This run uses the ASAP7 PDK with modified .lib files. The gates' delay, capacitance and power values were changed, so the results differ from those of the original ASAP7. The other PDK files (.lef, .gds, wire RC) are unchanged.

`src/rtl/imgproc_poll_pkg.sv`:
```
// imgproc_poll_pkg: shared types and constants for the image-processor message poller.
// Holds the poller state enum, the MM sequencer phase enum, slave register
// addresses, the FIFO flush command, and x/y field extraction from a message word.
package imgproc_poll_pkg;

  typedef enum logic [2:0] {
    ID_CHK, IDLE, STAT, HDR, BODY, RESYNC, PRESENT, FAIL
  } poll_state_e;

  typedef enum logic [1:0] {
    SEQ_IDLE, SEQ_STROBE, SEQ_CAP
  } seq_phase_e;

  localparam logic [2:0] ADDR_STATUS = 3'd0;
  localparam logic [2:0] ADDR_MSG    = 3'd1;
  localparam logic [2:0] ADDR_ID     = 3'd2;

  localparam int          FLUSH_BIT = 4;
  localparam logic [31:0] FLUSH_CMD = 32'(1) << FLUSH_BIT;

  function automatic logic [10:0] word_x(input logic [31:0] w);
    return w[26:16];
  endfunction

  function automatic logic [10:0] word_y(input logic [31:0] w);
    return w[10:0];
  endfunction

endpackage

```
`src/rtl/imgproc_mm_rd_seq.sv`:
```
// imgproc_mm_rd_seq: single-access Avalon-MM sequencer, sole driver of the m_* ports.
// Ports: req/wr/addr/wdata request in; done pulses with rdata (= m_readdata) in the
// capture cycle; m_* strobes are registered. Access = idle/gap, strobe, capture (3 cycles).
module imgproc_mm_rd_seq
  import imgproc_poll_pkg::*;
(
  input  logic        clk,
  input  logic        reset_n,
  input  logic        req,
  input  logic        wr,
  input  logic [2:0]  addr,
  input  logic [31:0] wdata,
  output logic        done,
  output logic [31:0] rdata,
  output logic        m_chipselect,
  output logic        m_read,
  output logic        m_write,
  output logic [2:0]  m_address,
  output logic [31:0] m_writedata,
  input  logic [31:0] m_readdata
);

  seq_phase_e  phase_q, phase_d;
  logic        cs_q, cs_d, rd_q, rd_d, wr_q, wr_d;
  logic [2:0]  addr_q, addr_d;
  logic [31:0] wdata_q, wdata_d;

  // The idle phase doubles as the mandatory gap: a request is only taken there,
  // so two strobes are always at least three cycles apart.
  always_comb begin
    phase_d = phase_q;
    cs_d    = 1'b0;
    rd_d    = 1'b0;
    wr_d    = 1'b0;
    addr_d  = addr_q;
    wdata_d = wdata_q;
    case (phase_q)
      SEQ_IDLE: begin
        if (req) begin
          phase_d = SEQ_STROBE;
          cs_d    = 1'b1;
          rd_d    = ~wr;
          wr_d    = wr;
          addr_d  = addr;
          wdata_d = wr ? wdata : '0;
        end
      end
      SEQ_STROBE: phase_d = SEQ_CAP;
      SEQ_CAP:    phase_d = SEQ_IDLE;
      default:    phase_d = SEQ_IDLE;
    endcase
  end

  always_ff @(posedge clk or negedge reset_n) begin
    if (!reset_n) begin
      phase_q <= SEQ_IDLE;
      cs_q    <= 1'b0;
      rd_q    <= 1'b0;
      wr_q    <= 1'b0;
      addr_q  <= '0;
      wdata_q <= '0;
    end else begin
      phase_q <= phase_d;
      cs_q    <= cs_d;
      rd_q    <= rd_d;
      wr_q    <= wr_d;
      addr_q  <= addr_d;
      wdata_q <= wdata_d;
    end
  end

  // Slave drives read data in the cycle after the strobe; writes finish the same way.
  assign done         = (phase_q == SEQ_CAP);
  assign rdata        = m_readdata;
  assign m_chipselect = cs_q;
  assign m_read       = rd_q;
  assign m_write      = wr_q;
  assign m_address    = addr_q;
  assign m_writedata  = wdata_q;

endmodule

```
`src/rtl/imgproc_msg_poller.sv`:
```
// imgproc_msg_poller: drains the image processor message FIFO over Avalon-MM into one
// parallel bounding-box record (out_valid/out_ready); checks ID, polls fill level, counts bad headers.
// Ports: clk/reset_n, enable, m_* MM master, out_* record, id_ok, err_count. Option: IMGPROC_POLL_FLUSH_EN.
module imgproc_msg_poller
  import imgproc_poll_pkg::*;
#(
  parameter logic [15:0] POLL_INTERVAL = 16'd50000,
  parameter int          MSG_WORDS     = 7,
  parameter logic [31:0] MSG_HEADER    = 32'h00524259,
  parameter logic [31:0] EXPECT_ID     = 32'h1234EEE2
) (
  input  logic        clk,
  input  logic        reset_n,
  input  logic        enable,
  output logic        m_chipselect,
  output logic        m_read,
  output logic        m_write,
  output logic [2:0]  m_address,
  output logic [31:0] m_writedata,
  input  logic [31:0] m_readdata,
  output logic        out_valid,
  input  logic        out_ready,
  output logic [43:0] out_box_r,
  output logic [43:0] out_box_b,
  output logic [43:0] out_box_y,
  output logic [2:0]  out_present,
  output logic        id_ok,
  output logic [7:0]  err_count
);

  localparam int          NC     = MSG_WORDS - 1;
  localparam logic [15:0] RELOAD = POLL_INTERVAL - 16'd1;

  poll_state_e          state_q, state_d;
  logic [15:0]          timer_q, timer_d;
  logic [2:0]           idx_q, idx_d;
  logic [7:0]           err_q, err_d;
  logic                 id_ok_q, id_ok_d;
  // Corners in arrival order {x,y}: r min, r max, b min, b max, y min, y max.
  logic [NC-1:0][21:0]  corner_q, corner_d;

  logic        seq_req, seq_wr, seq_done;
  logic [2:0]  seq_addr;
  logic [31:0] seq_wdata, seq_rdata;

  imgproc_mm_rd_seq u_seq (
    .clk          (clk),
    .reset_n      (reset_n),
    .req          (seq_req),
    .wr           (seq_wr),
    .addr         (seq_addr),
    .wdata        (seq_wdata),
    .done         (seq_done),
    .rdata        (seq_rdata),
    .m_chipselect (m_chipselect),
    .m_read       (m_read),
    .m_write      (m_write),
    .m_address    (m_address),
    .m_writedata  (m_writedata),
    .m_readdata   (m_readdata)
  );

  always_comb begin
    state_d   = state_q;
    timer_d   = timer_q;
    idx_d     = idx_q;
    err_d     = err_q;
    id_ok_d   = id_ok_q;
    corner_d  = corner_q;
    seq_req   = 1'b0;
    seq_wr    = 1'b0;
    seq_addr  = ADDR_STATUS;
    seq_wdata = FLUSH_CMD;
    unique case (state_q)
      ID_CHK: begin
        seq_req  = 1'b1;
        seq_addr = ADDR_ID;
        if (seq_done) begin
          if (seq_rdata == EXPECT_ID) begin
            id_ok_d = 1'b1;
            state_d = IDLE;
            timer_d = RELOAD;
          end else begin
            state_d = FAIL;
          end
        end
      end
      IDLE: begin
        // Timer parks at 0 while enable is low; polling resumes on the first enabled cycle.
        if (timer_q != 16'd0) timer_d = timer_q - 16'd1;
        else if (enable)      state_d = STAT;
      end
      STAT: begin
        seq_req  = 1'b1;
        seq_addr = ADDR_STATUS;
        if (seq_done) begin
          if (seq_rdata[15:8] >= 8'(MSG_WORDS)) begin
            state_d = HDR;
          end else begin
            state_d = IDLE;
            timer_d = RELOAD;
          end
        end
      end
      HDR: begin
        seq_req  = 1'b1;
        seq_addr = ADDR_MSG;
        if (seq_done) begin
          if (seq_rdata == MSG_HEADER) begin
            state_d = BODY;
            idx_d   = 3'd1;
          end else begin
            if (err_q != 8'hFF) err_d = err_q + 8'd1;
            state_d = RESYNC;
          end
        end
      end
      BODY: begin
        seq_req  = 1'b1;
        seq_addr = ADDR_MSG;
        if (seq_done) begin
          corner_d[idx_q - 3'd1] = {word_x(seq_rdata), word_y(seq_rdata)};
          if (idx_q == 3'(MSG_WORDS - 1)) state_d = PRESENT;
          else                            idx_d   = idx_q + 3'd1;
        end
      end
      RESYNC: begin
`ifdef IMGPROC_POLL_FLUSH_EN
        seq_req  = 1'b1;
        seq_wr   = 1'b1;
        seq_addr = ADDR_STATUS;
        if (seq_done) begin
          state_d = IDLE;
          timer_d = RELOAD;
        end
`else
        // No flush: later polls discard stale words one header read at a time.
        state_d = IDLE;
        timer_d = RELOAD;
`endif
      end
      PRESENT: begin
        if (out_ready) begin
          state_d = IDLE;
          timer_d = RELOAD;
        end
      end
      FAIL: state_d = FAIL;
    endcase
  end

  always_ff @(posedge clk or negedge reset_n) begin
    if (!reset_n) begin
      state_q  <= ID_CHK;
      timer_q  <= '0;
      idx_q    <= '0;
      err_q    <= '0;
      id_ok_q  <= 1'b0;
      corner_q <= '0;
    end else begin
      state_q  <= state_d;
      timer_q  <= timer_d;
      idx_q    <= idx_d;
      err_q    <= err_d;
      id_ok_q  <= id_ok_d;
      corner_q <= corner_d;
    end
  end

  assign out_valid = (state_q == PRESENT);
  assign out_box_r = {corner_q[0], corner_q[1]};
  assign out_box_b = {corner_q[2], corner_q[3]};
  assign out_box_y = {corner_q[4], corner_q[5]};
  assign id_ok     = id_ok_q;
  assign err_count = err_q;

  // Gated by out_valid so the cleared boxes after reset (0 <= 0) do not read as present.
  assign out_present = out_valid ? {corner_q[4][21:11] <= corner_q[5][21:11],
                                    corner_q[2][21:11] <= corner_q[3][21:11],
                                    corner_q[0][21:11] <= corner_q[1][21:11]} : 3'b000;

endmodule
```
`config.mk`:
```
export PLATFORM = asap7
export DESIGN_NAME = imgproc_msg_poller
export DESIGN_NICKNAME = d
export VERILOG_FILES = /design/src/rtl/imgproc_poll_pkg.sv /design/src/rtl/imgproc_mm_rd_seq.sv /design/src/rtl/imgproc_msg_poller.sv
export SDC_FILE = /design/constraint.sdc
export NUM_CORES = 1
export LEC_CHECK = 0
export ABC_AREA = 0
export BC_NLDM_LIB_FILES = /design/modified/asap7sc7p5t_AO_RVT_FF_nldm_211120.lib /design/modified/asap7sc7p5t_INVBUF_RVT_FF_nldm_220122.lib /design/modified/asap7sc7p5t_OA_RVT_FF_nldm_211120.lib /design/modified/asap7sc7p5t_SIMPLE_RVT_FF_nldm_211120.lib /design/modified/asap7sc7p5t_SEQ_RVT_FF_nldm_220123.lib
export CORE_ASPECT_RATIO = 0.6
export CORE_MARGIN = 1.2
export CORE_UTILIZATION = 34
export CORNER = BC
export CTS_CLUSTER_SIZE = 30
export DETAILED_ROUTE_END_ITERATION = 12
export DONT_BUFFER_PORTS = 1
export MAX_ROUTING_LAYER = M5
export PLACE_DENSITY = 0.62
export SYNTH_ARGS = -nofsm -noshare
export SYNTH_HDL_FRONTEND = slang
export SYNTH_SLANG_ARGS = --single-unit
export TNS_END_PERCENT = 10
```
`constraint.sdc`:
```
# times in ps, capacitances in fF
create_clock -name clk -period 206 [get_ports clk]
set_input_delay 30.9 -clock clk [delete_from_list [all_inputs] [get_ports clk]]
set_output_delay 30.9 -clock clk [all_outputs]
set_load 5 [all_outputs]
```
`asap7_excerpts/config.mk`:
```
# Excerpt of asap7/config.mk
# A value set with ?= is a default, which the design's own settings replace.
export DONT_USE_CELLS          = *x1p*_ASAP7* *xp*_ASAP7*
export DONT_USE_CELLS          += SDF* ICG*
export IO_PLACER_H             ?= M4
export IO_PLACER_V             ?= M5
export MIN_ROUTING_LAYER       ?= M2
export MIN_CLK_ROUTING_LAYER   ?= M4
export MAX_ROUTING_LAYER       ?= M7
```
`asap7_excerpts/tech.lef`:
```
# Excerpt of asap7/lef/asap7_tech_1x_201209.lef
LAYER M1
  TYPE ROUTING ;
  DIRECTION VERTICAL ;
  PITCH 0.036 ;
  WIDTH 0.018 ;
END M1
LAYER M2
  TYPE ROUTING ;
  DIRECTION HORIZONTAL ;
  WIDTH 0.018 ;
  PITCH 0.045 0.036 ;
END M2
LAYER M3
  TYPE ROUTING ;
  DIRECTION VERTICAL ;
  PITCH 0.036 ;
  WIDTH 0.018 ;
END M3
LAYER M4
  TYPE ROUTING ;
  DIRECTION HORIZONTAL ;
  PITCH 0.048 ;
  WIDTH 0.024 ;
END M4
LAYER M5
  TYPE ROUTING ;
  DIRECTION VERTICAL ;
  PITCH 0.048 ;
  WIDTH 0.024 ;
END M5
LAYER M6
  TYPE ROUTING ;
  DIRECTION HORIZONTAL ;
  PITCH 0.064 ;
  WIDTH 0.032 ;
END M6
LAYER M7
  TYPE ROUTING ;
  DIRECTION VERTICAL ;
  PITCH 0.064 ;
  WIDTH 0.032 ;
  TYPE ROUTING ;
  DIRECTION VERTICAL ;
END M7
# Excerpt of asap7/lef/asap7sc7p5t_28_R_1x_220121a.lef
SITE asap7sc7p5t
  CLASS CORE ;
  SIZE 0.054 BY 0.270 ;
END asap7sc7p5t
```
`asap7_excerpts/setRC.tcl`:
```
# Excerpt of asap7/setRC.tcl
# kohm/um and fF/um, for estimates until the routed wires are extracted.
set_layer_rc -layer M2 -resistance 4.62311E-02 -capacitance 1.84542E-01
set_layer_rc -layer M3 -resistance 3.63251E-02 -capacitance 1.53955E-01
set_layer_rc -layer M4 -resistance 2.03083E-02 -capacitance 1.89434E-01
set_layer_rc -layer M5 -resistance 1.93005E-02 -capacitance 1.71593E-01
set_layer_rc -layer M6 -resistance 1.18619E-02 -capacitance 1.76146E-01
set_layer_rc -layer M7 -resistance 1.25311E-02 -capacitance 1.47030E-01
set_wire_rc -signal -resistance 3.23151E-02 -capacitance 1.73323E-01
set_wire_rc -clock -resistance 5.13971E-02 -capacitance 1.44549E-01
```
`asap7_excerpts/modified/cells.lib`:
```
/* modified .lib (not the original values) */
/* An excerpt, not the whole library; the values are the modified ones that the flow read. It holds,
   for a selection of cell families, the type with the most total area after synthesis (run 1). Some
   cells of the worst setup path after layout (run 1) are included. Delay tables are given for some
   arcs of that path, cut to the rows and columns near its slews and loads. Of an arc's conditions,
   only those that set its delay on the path are kept. Further tables are examples, with their first
   few index points only. All files have the units and conditions of the first. Everything else is
   left out. */
/* /design/modified/asap7sc7p5t_AO_RVT_FF_nldm_211120.lib (modified) */
library (asap7sc7p5t_AO_RVT_FF_nldm_211120) {
  delay_model : table_lookup;
  capacitive_load_unit (1,ff);
  leakage_power_unit : "1pW";
  time_unit : "1ps";
  voltage_unit : "1V";
  nom_voltage : 0.77;
  lu_table_template (delay_template_7x7_x1) {
    variable_1 : input_net_transition;
    variable_2 : total_output_net_capacitance;
  }
  power_lut_template (power_template_7x7_x1) {
    variable_1 : input_transition_time;
    variable_2 : total_output_net_capacitance;
  }
  cell (AO21x1_ASAP7_75t_R) {
    area : 0.08748;
    leakage_power () {
      value : 90.2166;
    }
    pin (Y) {
      direction : output;
      function : "(A1 * A2) + (B)";
      internal_power () {
        related_pin : "B";
        when : "(!A1 * !A2)";
        rise_power (power_template_7x7_x1) {
          index_1 ("5, 10, 20");
          index_2 ("0.72, 1.44");
          values ( \
            "0.11958, 0.125206", \
            "0.113839, 0.118468", \
            "0.110477, 0.114673" \
          );
        }
      }
    }
    pin (A1) {
      direction : input;
      capacitance : 0.595208;
    }
    pin (A2) {
      direction : input;
      capacitance : 0.608806;
    }
    pin (B) {
      direction : input;
      capacitance : 0.609084;
    }
  }
  cell (AO222x2_ASAP7_75t_R) {
    area : 0.17496;
    pin (Y) {
      direction : output;
      function : "(A1 * A2) + (B1 * B2) + (C1 * C2)";
      timing () {
        related_pin : "A1";
        timing_sense : positive_unate;
        timing_type : combinational;
        when : "(A2 * B1 * !B2 * C1 * !C2)";
        cell_fall (delay_template_7x7_x1) {
          index_1 ("10, 20");
          index_2 ("1.44, 2.88, 5.76");
          values ( \
            "26.5313, 29.1677, 33.3745", \
            "27.9545, 30.5969, 34.7951" \
          );
        }
      }
    }
    pin (A1) {
      direction : input;
      capacitance : 0.587529;
    }
    pin (A2) {
      direction : input;
      capacitance : 0.55476;
    }
    pin (B1) {
      direction : input;
      capacitance : 0.583846;
    }
    pin (B2) {
      direction : input;
      capacitance : 0.539291;
    }
    pin (C1) {
      direction : input;
      capacitance : 0.626268;
    }
    pin (C2) {
      direction : input;
      capacitance : 0.584979;
    }
  }
}
/* /design/modified/asap7sc7p5t_INVBUF_RVT_FF_nldm_220122.lib (modified) */
library (asap7sc7p5t_INVBUF_RVT_FF_nldm_211120) {
  lu_table_template (delay_template_7x7_x1) {
    variable_1 : input_net_transition;
    variable_2 : total_output_net_capacitance;
  }
  cell (BUFx2_ASAP7_75t_R) {
    area : 0.0729;
    leakage_power () {
      value : 106.114;
    }
    pin (Y) {
      direction : output;
      function : "A";
      timing () {
        related_pin : "A";
        timing_sense : positive_unate;
        timing_type : combinational;
        cell_rise (delay_template_7x7_x1) {
          index_1 ("5, 10, 20");
          index_2 ("1.44, 2.88, 5.76");
          values ( \
            "9.11143, 10.7535, 13.6653", \
            "10.2062, 11.8441, 14.7577", \
            "12.1465, 13.7741, 16.6803" \
          );
        }
      }
    }
    pin (A) {
      direction : input;
      capacitance : 0.432782;
    }
  }
  cell (INVx1_ASAP7_75t_R) {
    area : 0.04374;
    leakage_power () {
      value : 33.9208;
    }
    pin (Y) {
      direction : output;
      function : "!A";
    }
    pin (A) {
      direction : input;
      capacitance : 0.485438;
    }
  }
  cell (INVx2_ASAP7_75t_R) {
    area : 0.05832;
    pin (Y) {
      direction : output;
      function : "!A";
      timing () {
        related_pin : "A";
        timing_sense : negative_unate;
        timing_type : combinational;
        cell_fall (delay_template_7x7_x1) {
          index_1 ("20, 40");
          index_2 ("1.44, 2.88");
          values ( \
            "8.15229, 11.421", \
            "10.2309, 14.6482" \
          );
        }
      }
    }
    pin (A) {
      direction : input;
      capacitance : 0.937519;
    }
  }
}
/* /design/modified/asap7sc7p5t_OA_RVT_FF_nldm_211120.lib (modified) */
library (asap7sc7p5t_OA_RVT_FF_nldm_211120) {
  lu_table_template (delay_template_7x7_x1) {
    variable_1 : input_net_transition;
    variable_2 : total_output_net_capacitance;
  }
  cell (OA21x2_ASAP7_75t_R) {
    area : 0.10206;
    leakage_power () {
      value : 117.209;
    }
    pin (Y) {
      direction : output;
      function : "(A1 * B) + (A2 * B)";
      timing () {
        related_pin : "A1";
        timing_sense : positive_unate;
        timing_type : combinational;
        cell_fall (delay_template_7x7_x1) {
          index_1 ("5, 10");
          index_2 ("1.44, 2.88, 5.76, 11.52");
          values ( \
            "16.1394, 18.5007, 22.4129, 29.2871", \
            "17.1528, 19.5093, 23.4238, 30.3077" \
          );
        }
      }
    }
    pin (A1) {
      direction : input;
      capacitance : 0.451401;
    }
    pin (A2) {
      direction : input;
      capacitance : 0.473398;
    }
    pin (B) {
      direction : input;
      capacitance : 0.464514;
    }
  }
}
/* /design/modified/asap7sc7p5t_SIMPLE_RVT_FF_nldm_211120.lib (modified) */
library (asap7sc7p5t_SIMPLE_RVT_FF_nldm_250407) {
  lu_table_template (delay_template_7x7) {
    variable_1 : input_net_transition;
    variable_2 : total_output_net_capacitance;
  }
  power_lut_template (power_template_7x7) {
    variable_1 : input_transition_time;
    variable_2 : total_output_net_capacitance;
  }
  cell (AND3x1_ASAP7_75t_R) {
    area : 0.08748;
    cell_leakage_power : 88.3408;
    leakage_power () {
      value : 88.3408;
    }
    pin (Y) {
      direction : output;
      function : "(A * B * C)";
    }
    pin (A) {
      direction : input;
      capacitance : 0.542257;
    }
    pin (B) {
      direction : input;
      capacitance : 0.508331;
    }
    pin (C) {
      direction : input;
      capacitance : 0.535696;
    }
  }
  cell (AND4x1_ASAP7_75t_R) {
    area : 0.10206;
    pin (Y) {
      direction : output;
      function : "(A * B * C * D)";
      timing () {
        related_pin : "B";
        timing_sense : positive_unate;
        timing_type : combinational;
        cell_fall (delay_template_7x7) {
          index_1 ("5, 10, 20");
          index_2 ("0.72, 1.44, 2.88");
          values ( \
            "12.1965, 14.3348, 18.2219", \
            "14.0546, 16.1958, 20.0975", \
            "17.0758, 19.2742, 23.216" \
          );
        }
      }
    }
    pin (A) {
      direction : input;
      capacitance : 0.5458;
    }
    pin (B) {
      direction : input;
      capacitance : 0.509503;
    }
    pin (C) {
      direction : input;
      capacitance : 0.508052;
    }
    pin (D) {
      direction : input;
      capacitance : 0.522946;
    }
  }
  cell (MAJx2_ASAP7_75t_R) {
    area : 0.13122;
    cell_leakage_power : 160.183;
    leakage_power () {
      value : 160.183;
    }
    pin (Y) {
      direction : output;
      function : "(A * B) + (A * C) + (B * C)";
      timing () {
        related_pin : "A";
        timing_sense : positive_unate;
        timing_type : combinational;
        cell_rise (delay_template_7x7) {
          index_1 ("5, 10");
          index_2 ("1.44, 2.88, 5.76");
          values ( \
            "12.5593, 14.5024, 17.8265", \
            "13.6509, 15.591, 18.907" \
          );
        }
      }
    }
    pin (A) {
      direction : input;
      capacitance : 0.508269;
    }
    pin (B) {
      direction : input;
      capacitance : 0.963039;
    }
    pin (C) {
      direction : input;
      capacitance : 0.829336;
    }
  }
  cell (NAND2x1_ASAP7_75t_R) {
    area : 0.08748;
    cell_leakage_power : 88.3576;
    leakage_power () {
      value : 88.3576;
    }
    pin (Y) {
      direction : output;
      function : "(!A) + (!B)";
      timing () {
        related_pin : "A";
        timing_sense : negative_unate;
        timing_type : combinational;
        cell_rise (delay_template_7x7) {
          index_1 ("5, 10");
          index_2 ("0.72, 1.44, 2.88");
          values ( \
            "5.81621, 7.3179, 10.237", \
            "7.04549, 8.55615, 11.4951" \
          );
        }
      }
    }
    pin (A) {
      direction : input;
      capacitance : 1.10056;
    }
    pin (B) {
      direction : input;
      capacitance : 1.10216;
    }
  }
  cell (NOR2x1_ASAP7_75t_R) {
    area : 0.08748;
    cell_leakage_power : 61.4697;
    leakage_power () {
      value : 61.4697;
    }
    pin (Y) {
      direction : output;
      function : "(!A * !B)";
      timing () {
        related_pin : "A";
        timing_sense : negative_unate;
        timing_type : combinational;
        cell_rise (delay_template_7x7) {
          index_1 ("5, 10");
          index_2 ("0.72, 1.44");
          values ( \
            "5.14832, 6.5817", \
            "6.07307, 7.5522" \
          );
        }
      }
      internal_power () {
        related_pin : "B";
        rise_power (power_template_7x7) {
          index_1 ("5, 10");
          index_2 ("0.72, 1.44, 2.88");
          values ( \
            "0.576949, 0.590283, 0.601006", \
            "0.562125, 0.573182, 0.587754" \
          );
        }
      }
    }
    pin (A) {
      direction : input;
      capacitance : 1.01318;
    }
    pin (B) {
      direction : input;
      capacitance : 1.0269;
    }
  }
  cell (OR4x1_ASAP7_75t_R) {
    area : 0.10206;
    cell_leakage_power : 84.6797;
    leakage_power () {
      value : 84.6797;
    }
    pin (Y) {
      direction : output;
      function : "(A) + (B) + (C) + (D)";
    }
    pin (A) {
      direction : input;
      capacitance : 0.492698;
    }
    pin (B) {
      direction : input;
      capacitance : 0.460234;
    }
    pin (C) {
      direction : input;
      capacitance : 0.459251;
    }
    pin (D) {
      direction : input;
      capacitance : 0.472832;
    }
  }
  cell (OR5x1_ASAP7_75t_R) {
    area : 0.11664;
    pin (Y) {
      direction : output;
      function : "(A) + (B) + (C) + (D) + (E)";
      timing () {
        related_pin : "A";
        timing_sense : positive_unate;
        timing_type : combinational;
        cell_fall (delay_template_7x7) {
          index_1 ("5, 10, 20");
          index_2 ("0.72, 1.44");
          values ( \
            "32.5134, 36.6799", \
            "33.8245, 37.9926", \
            "37.1122, 41.2794" \
          );
        }
      }
    }
    pin (A) {
      direction : input;
      capacitance : 0.425505;
    }
    pin (B) {
      direction : input;
      capacitance : 0.391858;
    }
    pin (C) {
      direction : input;
      capacitance : 0.390355;
    }
    pin (D) {
      direction : input;
      capacitance : 0.39066;
    }
    pin (E) {
      direction : input;
      capacitance : 0.421237;
    }
  }
  cell (TIEHIx1_ASAP7_75t_R) {
    area : 0.04374;
    cell_leakage_power : 0.977276;
    leakage_power () {
      value : 0.977276;
    }
    pin (H) {
      direction : output;
      function : "1";
    }
  }
  cell (XNOR2x2_ASAP7_75t_R) {
    area : 0.16038;
    cell_leakage_power : 231.548;
    leakage_power () {
      value : 231.548;
    }
    pin (Y) {
      direction : output;
      function : "(A * B) + (!A * !B)";
      timing () {
        related_pin : "A";
        timing_sense : non_unate;
        timing_type : combinational;
        cell_rise (delay_template_7x7) {
          index_1 ("5, 10");
          index_2 ("1.44, 2.88");
          values ( \
            "16.3809, 18.1721", \
            "17.2937, 19.0892" \
          );
        }
      }
    }
    pin (A) {
      direction : input;
      capacitance : 0.941549;
    }
    pin (B) {
      direction : input;
      capacitance : 0.882476;
    }
  }
}
/* /design/modified/asap7sc7p5t_SEQ_RVT_FF_nldm_220123.lib (modified) */
library (asap7sc7p5t_SEQ_RVT_FF_nldm_220123) {
  lu_table_template (delay_template_7x7) {
    variable_1 : input_net_transition;
    variable_2 : total_output_net_capacitance;
  }
  power_lut_template (passive_power_template_7x1) {
    variable_1 : input_transition_time;
  }
  cell (DFFASRHQNx1_ASAP7_75t_R) {
    area : 0.37908;
    leakage_power () {
      value : 156.35;
    }
    pin (QN) {
      direction : output;
      function : "IQN";
      timing () {
        related_pin : "CLK";
        timing_sense : non_unate;
        timing_type : rising_edge;
        cell_rise (delay_template_7x7) {
          index_1 ("5, 10");
          index_2 ("1.44, 2.88, 5.76");
          values ( \
            "31.5711, 36.1182, 43.6671", \
            "32.7608, 37.3101, 44.8573" \
          );
        }
      }
    }
    pin (CLK) {
      direction : input;
      capacitance : 0.493089;
      internal_power () {
        when : "(!D * !RESETN * !SETN * !QN)";
        rise_power (passive_power_template_7x1) {
          index_1 ("5, 10, 20");
          values ( \
            "0.230805, 0.227465, 0.224231" \
          );
        }
      }
    }
    pin (D) {
      direction : input;
      capacitance : 0.61096;
    }
    pin (RESETN) {
      direction : input;
      capacitance : 0.786851;
    }
    pin (SETN) {
      direction : input;
      capacitance : 1.14117;
    }
    ff (IQN,IQNN) {
      clear : "!SETN";
      clocked_on : "CLK";
      next_state : "!D";
      preset : "!RESETN";
    }
  }
}
```
(results with the modified .lib)
### Word level (Yosys, flattened, before mapping)

Index checks and enable logic that the tools add are counted.

* bits in registers: 169
* output and inout port bits: 183
* logic and storage cells: 101

* add/subtract/negate cells: 4
* order comparisons: 6
* eq/ne operators: 27
* mux-type cells: 34
* bitwise logic cells: 1
* reductions and logical operators: 15

Operators by type and width (count)
* $bwmux W132: 1
* $mux W16: 6
* $pmux W16 S5: 1
* $demux W22 S3: 1
* $mux W3: 14
* $le A11 B11 Y1: 3
* $eq A32 B23 Y1 const B: 1
* $eq A32 B29 Y1 const B: 1
* $ne A2 B2 Y1 const B: 13
* $pmux W3 S8: 1
* $mux W22: 1
* $reduce_bool A16 Y1: 1
* $sub A16 B1 Y16 const B: 1
* $eq A3 B3 Y1 const B: 5
* $add A8 B1 Y8 const B: 1
* $ge A8 B3 Y1 const B: 1
* $ne A8 B8 Y1 const B: 1
* $pmux W2 S2: 2
* $reduce_and A8 Y1: 1
* $reduce_and A7 Y1: 1
* $eq A3 B2 Y1 const B: 2
* $pmux W3 S2: 1
* $reduce_and A5 Y1: 1
* $reduce_bool A5 Y1: 1
* other kinds (20): 25

### Depth between registers and ports, before layout

Gate-level depths: netlist (run 1).

* depth in word-level cells: 6
* mapped depth: 9

### Modules after synthesis

From an unflattened synthesis (run 1), not the netlist that was laid out.

* cell total of the unflattened synthesis: 1098
* area total of the unflattened synthesis: 153.236 µm²

By module, submodules not included
* imgproc_msg_poller: times used 1, cells each 898, area each 125.505 µm², sequential area each 61.790 µm²
* imgproc_mm_rd_seq: times used 1, cells each 200, area each 27.731 µm², sequential area each 15.163 µm²

### Least setup slack after synthesis (run 1)

Ideal clock, no wire load.

* path type: reg2out
* from: reg corner_q (netlist bit out_box_r[39])
* to: out out_present[0]
* arrival: 197.0 ps
* required time: 175.1 ps
* setup slack: -21.9 ps
* stages on the path, launching flop included: 7
* path buffers: 0
* path through: DFFASRHQNx1 > INVx1 > AO22x1 > OR5x1 > OR3x1 > AND4x1 > OA21x2

* longest elaborated chain between the ends: 2

RTL lines
* start: declaration: RTL line imgproc_msg_poller.sv:40 `logic [NC-1:0][21:0] corner_q, corner_d;`
* start signal: assignment: RTL line imgproc_msg_poller.sv:166 `corner_q <= corner_d;`
* $le A11 B11 Y1: RTL line imgproc_msg_poller.sv:180 `corner_q[0][21:11] <= corner_q[1][21:11]} : 3'b000;`
* $mux W3: RTL line imgproc_msg_poller.sv:178 `assign out_present = out_valid ? {corner_q[4][21:11] <= corner_q[5][21:11],`
* end: declaration: RTL line imgproc_msg_poller.sv:26 `output logic [2:0] out_present,`

Every way passes these cells.

### Final worst setup path (run 1)

* from: reg corner_q (netlist bit out_box_r[15])
* to: out out_present[0]

Same word-level chain as after synthesis.

### Cells and area after synthesis (run 1), for the excerpt's cell types

Cells by type
* DFFASRHQNx1: count 168, total area 63.685 µm²
* NOR2x1: count 152, total area 13.297 µm²
* AO21x1: count 142, total area 12.422 µm²
* INVx1: count 182, total area 7.961 µm²
* BUFx2: count 102, total area 7.436 µm²
* OR4x1: count 27, total area 2.756 µm²
* OA21x2: count 21, total area 2.143 µm²
* XNOR2x2: count 13, total area 2.085 µm²
* AND3x1: count 21, total area 1.837 µm²
* AND4x1: count 17, total area 1.735 µm²
* NAND2x1: count 19, total area 1.662 µm²
* MAJx2: count 5, total area 0.656 µm²
* AO222x2: count 2, total area 0.350 µm²
* OR5x1: count 2, total area 0.233 µm²
* TIEHIx1: count 1, total area 0.044 µm²
* other types (27): count 120, total area 14.216 µm²
* all cells: count 994, total area 132.518 µm²

### Slew, load and delay along the final worst setup path (run 1)

With extracted wires. A load is pins plus wire; the timer also models wire resistance, so a delay can differ from the table's value at that load.

* path type: reg2out
* clock arrival at the launching flip-flop: 37.1 ps

Arc by arc
* DFFASRHQNx1: timing arc CLK -> QN, transitions rise -> rise, wire delay to the input 0.0 ps, slew at the input 7.4 ps, output load 4.08 fF, arc delay 39.6 ps
* INVx2: timing arc A -> Y, transitions rise -> fall, wire delay to the input 0.5 ps, slew at the input 27.7 ps, output load 1.67 fF, arc delay 9.5 ps
* AO222x2: timing arc A1 -> Y, transitions fall -> fall, wire delay to the input 0.1 ps, slew at the input 11.8 ps, output load 0.69 fF, arc delay 25.4 ps
* OR5x1: timing arc A -> Y, transitions fall -> fall, wire delay to the input 0.1 ps, slew at the input 7.8 ps, output load 1.23 fF, arc delay 36.2 ps
* OR3x1: timing arc A -> Y, transitions fall -> fall, wire delay to the input 0.1 ps, slew at the input 18.5 ps, output load 0.61 fF, arc delay 27.8 ps
* AND4x1: timing arc B -> Y, transitions fall -> fall, wire delay to the input 0.0 ps, slew at the input 10.4 ps, output load 0.50 fF, arc delay 13.5 ps
* OA21x2: timing arc A1 -> Y, transitions fall -> fall, wire delay to the input 0.0 ps, slew at the input 5.8 ps, output load 5.33 fF, arc delay 21.5 ps

* arrival: 212.3 ps
* required time: 175.1 ps
* setup slack: -37.2 ps

(results with the modified .lib)
==> results of run 1 <==
==> worst paths after layout <==
kind,startpoint,to,slack (ps)
hold / removal,reset_n,timer_q[14],3
hold reg to reg,id_ok,id_ok,28
min in group clk,m_readdata[4],out_box_y[4],8
max in group asynchronous,reset_n,out_box_b[3],142
setup / recovery,out_box_r[15],out_present[0],-37
setup reg to reg,timer_q[4],timer_q[12],-2
==> layout make-up <==
class | instances | area, µm² | share of cell area, %
clock inverters | 13 | 2.61 | 1.61
repair buffers | 177 | 15.9 | 9.80
well taps | 141 | 4.11 | 2.54
multi-input cells | 535 | 53.1 | 32.8
tie cells | 202 | 8.84 | 5.45
flip-flops and latches | 168 | 63.7 | 39.3
inverters | 182 | 8.37 | 5.17
clock buffers | 18 | 5.45 | 3.37
==> cell usage after synthesis (2+ instances only) <==
master,number
XOR2x2,6
OAI21x1,6
BUFx2,102
OR3x1,17
AND4x1,17
AO221x1,4
AO21x1,142
INVx1,182
OA21x2,21
AND3x1,21
OR2x2,3
AOI22x1,4
AO22x2,2
DFFASRHQNx1,168
OR4x1,27
AOI21x1,12
NOR2x1,152
AO32x1,2
OR5x1,2
AND2x2,19
AO22x1,11
MAJx2,5
NAND2x1,19
AND5x1,7
BUFx6f,2
BUFx3,2
AOI211x1,2
XNOR2x2,13
AO222x2,2
OA211x2,10
==> registers in the layout, indices dropped and copies added, names as in the netlist, 2 cells and up <==
signal and count:
idx_q 3, out_box_r 44, err_count 8, u_seq.m_address 2, out_box_y 44, state_q 3
out_box_b 44, u_seq.phase_q 2, timer_q 16
==> logic make-up after synthesis <==
group,Yosys count,share of synthesized area (%)
adder cells (fa/ha/maj),5,0.495
XOR/XNOR,19,2.30
buffers and inverters,289,12.1
AND/OR/NAND/NOR,288,20.0
flip-flops,168,48.1
AO/OA/AOI/OAI,223,17.0
other,2,0.0660
==> per-stage QoR <==
step / cells / utilization (%) / setup TNS, ps / hold slack [ps] / setup WS [ps]
6_report: 1436 / 42.1 / -112 / 3.45 / -37.2
5_1_grt: 1436 / 42.1 / -133 / 3.37 / -44.4
4_1_cts: 1436 / 42.1 / -115 / 2.04 / -40.0
3_5_place_dp: 1375 / 39.4 / -145 / 28.2 / -12.7
3_3_place_gp: 1375 / 39.4 / -157 / 27.9 / -13.8
2_1_floorplan: 1194 / - / -71.8 / 17.7 / -8.79
==> per-layer routing <==
layer | track usage (%) | vias to the layer above | routed length (µm) | part of all wire (%)
M1 | - | 3518 | - | -
M2 | 23.4 | 5581 | 1560 | 41
M3 | 15.5 | 764 | 1580 | 42
M4 | 3.72 | 184 | 473 | 12
M5 | 2.98 | 0 | 186 | 4.9
M6 | - | 0 | 0 | 0
M7 | - | - | 0 | 0
==> report_power, final <==
group / internal [W] / leakage (nW) / switching (W)
sequential: 0.000507 / 14.2 / 0.00000962
clock: 0.000901 / 7.93 / 0.000542
combinational: 0.000112 / 83.2 / 0.000200
total: 0.00152 / 105 / 0.000752
==> critical path, stage by stage, from the launching register on <==
cell	delay [ps]
DFFASRHQNx1	40
INVx2	10
AO222x2	25
OR5x1	36
OR3x1	28
AND4x1	14
OA21x2	22
==> what timing repair did <==
item | CTS | global route
setup endpoints to repair | 3 | 6
hold buffers | 29 | 0
hold endpoints to repair | 191 | 0
gates resized for setup | 1 | 1
pin swaps | 2 | 0
setup buffers | 1 | 0
==> metrics.md, run 1 <==
| Metric | Value |
|---|---|
| Outcome | finished with violations |
| Failing checks | negative setup slack |
| Max_cap viols | 0 |
| Synth top area share | 48.1% |
| Setup ws final | -37.2 ps |
| Final min period | 243 ps |
| Finish-stage setup viols | 4 |
| Fin Clk Skew | 4.43 ps |
| RSZ-0062 raised after global routing | yes |
| WL/cell | 2.64 µm |
| Share of cells above drive strength 1 | 24.7% |
| Post-DRT Antenna Nets | 0 |
| Core area | 385 µm² |
| # DRC | 0 |
| Most frequent cells in the layout | DFFASRHQNx1, TIEHIx1, INVx1 |
| H-tree Lvls | 4 |
| Post-DP HPWL | 2680 µm |
| Yosys cell types | 42 |
| Die Span X | 27.9 µm |
| Global-route wire length before repair | 5470 µm |
| Finished Cell Area | 162 µm² |
| CTS tree | built |
| Ant. Diodes | 0 |
| Power Total | 0.00227 W |
| Fmax | 4.11 GHz |
| Critical path peak fanout | 5 |
| Nets@finish | 1319 |
| Area post-placement | 152 µm² |
| Die area | 493 µm² |
| Initial Utilization | 34.5% |
| CTS sink count | 168 |
| Rel. slew slack | 32.8% |
| Fillers | 1935 |
| Crit Path Class | reg -> out |
| CTS buffer count | 17 |
| Gr ovfl total | 0 |
| Ys async rst share | 100% |
| Final Cycle Share | 118% |
| Largest net degree at the start of global routing | 61 |
| Clock Pin Slew Worst Setup and Hold Paths | 7 ps |
| Final Wtd Congestion | 0.635 |
| Worst setup EP type | output pin |
| All-layer global routing usage | 11.9% |
| Number of global-route vias before repair | 8682 |
| Syn Inst Count | 994 |
| Worst-skew pair later-pin latency | 39 ps |
| Leak | 105 nW |
| Vias per cell | 7.00 |
| Pwr Density | 14000 nW/µm² |
| Worst endpoint required time | 175 ps |
| DR vias | 10047 |
| Syn Area/Cell | 0.133 µm² |
| Drt pass-1 iters | 4 |
| First DRT Iteration DRCs | 318 |
| Endpoints failing hold | 0 |
| Cell Rows | 56 |
| Post-synth top flop | DFFASRHQNx1 |
| Port bufs | 0 |
| Ports | 219 |
| Max Slew Vio Count | 0 |
| Die H | 17.7 µm |
| Worst Hold Class | in -> async |
| Crit start category | register |
| Synth area leaders | DFFASRHQNx1, NOR2x1, AO21x1 |
| Worst Reg-to-Reg Cells | 6 |
| Final WL | 3790 µm |
| CP Data Arrival Time | 212 ps |
| Peak VDD IR | 0.00735 V |
| Area Overhead vs Synth | 22.2% |
| Max Root-Sink Buffers | 2 |
| Ys Warns | 1 |
| Cell Area, Synth | 133 µm² |
| Cell taking the most area after synthesis | DFFASRHQNx1 |
| CTS root buf | BUFx8 |
| Sequential area share after synthesis | 48.1% |
| Worst Tran Pin Value | 215 ps |
| Yosys reg bits | 168 |
No activity file was read; power rests on OpenSTA's default activity.
==> run 2: changes to the inputs <==
--- a/config.mk
+++ b/config.mk
@@ -5,7 +5,7 @@
 export SDC_FILE = /design/constraint.sdc
 export NUM_CORES = 1
 export LEC_CHECK = 0
-export ABC_AREA = 0
+export ABC_AREA = 1
 export BC_NLDM_LIB_FILES = /design/modified/asap7sc7p5t_AO_RVT_FF_nldm_211120.lib /design/modified/asap7sc7p5t_INVBUF_RVT_FF_nldm_220122.lib /design/modified/asap7sc7p5t_OA_RVT_FF_nldm_211120.lib /design/modified/asap7sc7p5t_SIMPLE_RVT_FF_nldm_211120.lib /design/modified/asap7sc7p5t_SEQ_RVT_FF_nldm_220123.lib
 export CORE_ASPECT_RATIO = 0.6
 export CORE_MARGIN = 1.2
(results with the modified .lib)
==> run 2 against run 1 <==
The run now ends clean. Non-clock buffer count shrank 68. Register-to-register slack gained 23 ps. Sequential power grew to 2.5 times the previous value. Critical path depth grew 1. Die area grew 6.4%. Sequential share of layout area shrank 1.6 points. First-iteration DRC count shrank 37%. Largest cell class unchanged.
==> metrics.md, run 2 <==
| Metric | Value |
|---|---|
| Final min period | 199 ps |
| Cell taking the most area after synthesis | DFFASRHQNx1 |
| Cell Area, Synth | 142 µm² |
| Worst endpoint required time | 175 ps |
| Clock Pin Slew Worst Setup and Hold Paths | 8 ps |
| Ports | 219 |
| Yosys reg bits | 168 |
| Rel. slew slack | 51.5% |
| Ant. Diodes | 0 |
| Synth area leaders | DFFASRHQNx1, NOR2x1, AO21x1 |
| Final Cycle Share | 96.5% |
| Yosys cell types | 35 |
| Die area | 525 µm² |
| Final Wtd Congestion | 0.626 |
| Fmax | 5.03 GHz |
| CTS buffer count | 17 |
| Crit start category | register |
| Most frequent cells after synthesis | NOR2x1, INVx1, DFFASRHQNx1 |
| Worst Tran Pin Value | 155 ps |
| # DRC | 0 |
| All-layer global routing usage | 10.6% |
| CTS sink count | 168 |
| Endpoints failing hold | 0 |
| Synth top area share | 44.8% |
| Setup ws final | 7.21 ps |
| Die Span X | 28.8 µm |
| Worst slack, placed | 15.3 ps |
| First DRT Iteration DRCs | 199 |
| CTS tree | built |
| CTS root buf | BUFx8 |
| Max Slew Vio Count | 0 |
| RSZ-0062 raised after global routing | yes |
| Port bufs | 0 |
| Sequential area share after synthesis | 44.8% |
| CP startpoint | out_box_r[12] |
| Area Overhead vs Synth | 18.9% |
| Largest net degree at the start of global routing | 54 |
| Switching Share | 46.5% |
| Hold_sp | m_readdata[7] |
| Fin Clk Skew | 4.20 ps |
| Final WL | 3530 µm |
| Crit Path Class | reg -> out |
| Sequential share of power | 23.7% |
| Peak VDD IR | 0.0102 V |
| Critical path peak fanout | 3 |
| Cell Rows | 58 |
| Power Total | 0.00550 W |
| CP Data Arrival Time | 168 ps |
| Outcome | finished clean |
| Syn Area/Cell | 0.133 µm² |
| Pwr Density | 32500 nW/µm² |
| Worst setup EP type | output pin |
| Post-layout util | 41.0% |
| Internal power | 0.00294 W |
| H-tree Lvls | 4 |
| Worst-skew pair later-pin latency | 39 ps |
| Gr ovfl total | 0 |
| Share of cells above drive strength 1 | 18.3% |
| WL/cell | 2.37 µm |
| Number of global-route vias before repair | 8682 |
| Max_cap viols | 0 |
| Fillers | 2043 |
| Leak | 86.3 nW |
| Ys Warns | 1 |
| Commonest non-fill, non-tap cell in the layout | NOR2x1 |
| Syn Inst Count | 1072 |
| Post-synth top flop | DFFASRHQNx1 |
| Hold WS | 2.77 ps |
| Clock power share | 29.5% |
| Ys async rst share | 100% |
| Psw | 0.00255 W |
| Post-DP HPWL | 2620 µm |
| Worst Hold Class | in -> reg |
| Most common cell in the netlist | NOR2x1 |
| Power share of the combinational group | 46.8% |
| Most frequent cells in the layout | NOR2x1, INVx1, DFFASRHQNx1, TIEHIx1, AO21x1 |
| Core area | 412 µm² |
| Nets@finish | 1362 |
| Global-route wire length before repair | 5150 µm |
| Die H | 18.2 µm |
| Drt pass-1 iters | 6 |
| Worst flop-to-flop path startpoint | state_q[2] |
| DR vias | 9652 |
| Vias per cell | 6.50 |
| Post-DRT Antenna Nets | 0 |
| Finish-stage setup viols | 0 |
| Max Root-Sink Buffers | 2 |
| Initial Utilization | 34.5% |
run 2: changes by cell type after synthesis, moves of 17 or more:
cell | before | now
AO21x2 | 0 | 18
BUFx2 | 102 | 53
INVx2 | 0 | 21
NAND2x1 | 19 | 69
NAND3x1 | 1 | 21
NOR2x1 | 152 | 214
OAI21x1 | 6 | 46
OR3x1 | 17 | 0
OR4x1 | 27 | 1
run 2: path summary, 6_finish.rpt:
kind / cells past startpoint / slack [ps] / to
max in group asynchronous: 4 / 141 / out_box_r[30]
min in group asynchronous: 3 / 7 / err_count[0]
max reg2reg: 6 / 21 / out_box_b[17]
max: 7 / 7 / out_present[0]
min: 2 / 3 / out_box_y[7]
min reg2reg: 1 / 28 / err_count[7]
run 2: layout make-up:
type	count	area [µm²]	share of cell area [%]
clock buffers	18	5.74	3.40
clock inverters	14	4.49	2.66
multi-input cells	610	62.3	36.8
repair buffers	109	9.67	5.72
inverters	218	10.0	5.94
well taps	146	4.26	2.52
tie cells	202	8.84	5.23
flip-flops and latches	168	63.7	37.7
run 2: routing by layer:
layer | up-vias | part of all wire, % | track usage (%) | wire length, µm
M3 | 595 | 44 | 15.1 | 1540
M2 | 5321 | 39 | 18.4 | 1360
M5 | 0 | 7.0 | 2.95 | 245
M6 | 0 | 0 | - | 0
M7 | - | 0 | - | 0
M4 | 187 | 11 | 3.77 | 377
M1 | 3549 | - | - | -
run 2: power by group through the flow:
stage / sequential, W / combinational (W) / clock, W
2_1_floorplan: 0.00127 / 0.00223 / 0
3_5_place_dp: 0.00132 / 0.00253 / 0
5_1_grt: 0.00132 / 0.00270 / 0.00168
6_report: 0.00130 / 0.00257 / 0.00162
4_1_cts: 0.00131 / 0.00258 / 0.00164
3_3_place_gp: 0.00131 / 0.00252 / 0
run 2: what timing repair did:
item	in CTS	in global routing
pin swaps	0	1
setup buffers	0	3
hold buffers	30	4
setup endpoints to repair	3	3
endpoints found under the hold margin	100	4
run 2: cells by family (layout without fill, tap and decap cells):
kind of cell    count (synthesis)  in the layout  share of synthesized area, %
simple gates                  340            340                          23.4
flops                         168            168                          44.8
other cells                     2            202                        0.0616
xor+xnor                       21             21                          2.37
compound gates                241            241                          17.2
buf+inv                       292            359                          11.4
fa+ha+maj                       8              8                         0.739
run 2: worst max-delay path, stage by stage, from the launching register on:
cell         delay [ps]
DFFASRHQNx1          34
INVx1                 8
BUFx3                13
AO22x1               21
NOR2x1                6
AND3x1               22
NAND2x1               6
AOI21x1              17
run 2: metrics by stage:
stage / instances / area [µm²] / TNS (ps)
final: 1485 / 169 / 0
after global routing: 1485 / 169 / -0.500
after CTS: 1478 / 168 / 0
after detailed placement: 1416 / 156 / 0
after global placement: 1416 / 156 / 0
after floorplan: 1272 / 151 / 0
==> run 3: changes to the inputs <==
==> constraint.sdc (replaced) <==
# times in ps, capacitances in fF
create_clock -name clk -period 206 [get_ports clk]
set_input_delay 30.9 -clock clk [delete_from_list [all_inputs] [get_ports clk]]
set_output_delay 30.9 -clock clk [all_outputs]
set_load 10 [all_outputs]
(results with the modified .lib)
==> run 3 against run 2 <==
Wire length increased by 1.6%. Non-clock buffer count increased by 15. Global-route usage increased by 0.20 points. Power increased by 11%. Critical path type unchanged. Critical endpoint is now out_present[1].
==> metrics.md, run 3 (synthesized netlist as in run 2, its figures left out) <==
| Metric | Value |
|---|---|
| Outcome | finished clean |
| Final WL | 3580 µm |
| Crit start category | register |
| Ports | 219 |
| Port bufs | 0 |
| Pwr Density | 36000 nW/µm² |
| CTS tree | built |
| Fillers | 2086 |
| Core area | 412 µm² |
| Worst setup EP type | output pin |
| Worst endpoint required time | 175 ps |
| Largest net degree at the start of global routing | 63 |
| # DRC | 0 |
| Max Slew Vio Count | 0 |
| Delay-heaviest family, CP | simple AND/OR/NAND/NOR gates |
| Final min period | 197 ps |
| Leak | 88.0 nW |
| Most frequent CP cell | NOR2x1 |
| Max_cap viols | 0 |
| Nets@finish | 1377 |
| RSZ-0062 raised after global routing | yes |
| CTS buffer count | 17 |
| Share of cells above drive strength 1 | 19.2% |
| Die Span X | 28.8 µm |
| First DRT Iteration DRCs | 192 |
| Hold WS | 1.92 ps |
| M2 WL | 1400 µm |
| Post-DP HPWL | 2660 µm |
| Final Wtd Congestion | 0.636 |
| CP Data Arrival Time | 166 ps |
| Largest stage delay on the critical path | 41 ps |
| Slowest stage cell, crit path | DFFASRHQNx1 |
| Post-Route Setup TNS | 0 ps |
| Initial Utilization | 34.5% |
| H-tree Lvls | 4 |
| Bufs and invs on worst path | 1 |
| WL/cell | 2.39 µm |
| Drt pass-1 iters | 3 |
| Vias per cell | 6.55 |
| Commonest non-fill, non-tap cell in the layout | NOR2x1 |
| Worst-skew pair later-pin latency | 40 ps |
| Clock Pin Slew Worst Setup and Hold Paths | 11 ps |
| CTS root buf | BUFx8 |
| Cell Rows | 58 |
| Rel. slew slack | 44.3% |
| Ant. Diodes | 0 |
| Crit Path Class | reg -> out |
| Endpoints failing hold | 0 |
| Critical path peak fanout | 3 |
| All-layer global routing usage | 10.8% |
| Power Total | 0.00611 W |
| Fin Clk Skew | 5.60 ps |
| Global-route wire length before repair | 5260 µm |
| Final Cycle Share | 95.6% |
| Peak VDD IR | 0.0119 V |
| Worst Tran Pin Value | 178 ps |
| Die area | 525 µm² |
| M4 Wirelength | 380 µm |
| Most frequent cells in the layout | NOR2x1, INVx1, DFFASRHQNx1, TIEHIx1, AO21x1 |
| Number of global-route vias before repair | 8846 |
| CTS sink count | 168 |
| Worst slack, placed | 33.3 ps |
| DR vias | 9823 |
| Gr ovfl total | 0 |
| Worst Hold Class | in -> reg |
| Crit path cell chain | NOR2x1 -> AOI21x1 -> NAND2x1 -> NOR3x1 -> NAND2x1 -> NOR2x1 -> AOI21x1 -> NOR2x1 -> BUFx6f |
| Finish-stage setup viols | 0 |
| Post-DRT Antenna Nets | 0 |
| Die H | 18.2 µm |
| Fmax | 5.08 GHz |
| Max Root-Sink Buffers | 2 |
| Area Overhead vs Synth | 19.4% |
| M3 WL | 1550 µm |
| Setup ws final | 9.01 ps |
[run 3: changes by cell type in the layout (fill, tap and decap cells not counted), sizes merged]
cell and delta:
BUF +15, CKINVDC -3, INV +3
[run 3: metal layers]
metal	track usage, %	vias up	share of wire (%)
M1	-	3579	-
M2	18.9	5490	39
M3	15.2	576	43
M4	3.85	178	11
M5	2.90	0	6.9
M6	-	0	0
M7	-	-	0
[run 3: timing repair]
action	4_1_cts	5_1_grt
hold buffers	35	0
setup endpoints to repair	3	2
endpoints found under the hold margin	100	0
setup buffers	0	6
pin swaps	0	2
[run 3: cell type report]
class,instances,area (µm²),share of cell area [%]
clock buffer,18,5.74,3.38
clock inverter,14,3.92,2.31
inverter,218,10.0,5.92
multi-input combinational,610,62.2,36.7
sequential,168,63.7,37.5
tap,146,4.26,2.51
tie,202,8.84,5.21
timing repair buffer,124,11.0,6.49
[run 3: power breakdown]
part	total [W]	internal, W	switching (W)
registers	0.00131	0.00109	0.000218
logic	0.00319	0.000886	0.00230
clock network	0.00161	0.000999	0.000615
[run 3: final timing paths]
| kind | startpoint | to | slack [ps] | cells after the start |
|---|---|---|---|---|
| setup / recovery | out_box_b[21] | out_present[1] | 9 | 9 |
| hold / removal | m_readdata[17] | out_box_y[12] | 2 | 2 |
| setup reg to reg | state_q[2] | out_box_b[15] | 28 | 6 |
| hold reg to reg | err_count[7] | err_count[7] | 28 | 1 |
| max in group asynchronous | reset_n | idx_q[0] | 139 | 4 |
| min in group asynchronous | reset_n | timer_q[10] | 4 | 1 |
[run 3: metrics by stage]
step                      std cells  instance area, µm²  util (%)
after detailed placement       1427                 157      38.0
after CTS                      1494                 169      41.0
after global placement         1427                 157      38.0
after global routing           1500                 170      41.2
after floorplan                1272                 151         -
final                          1500                 170      41.2
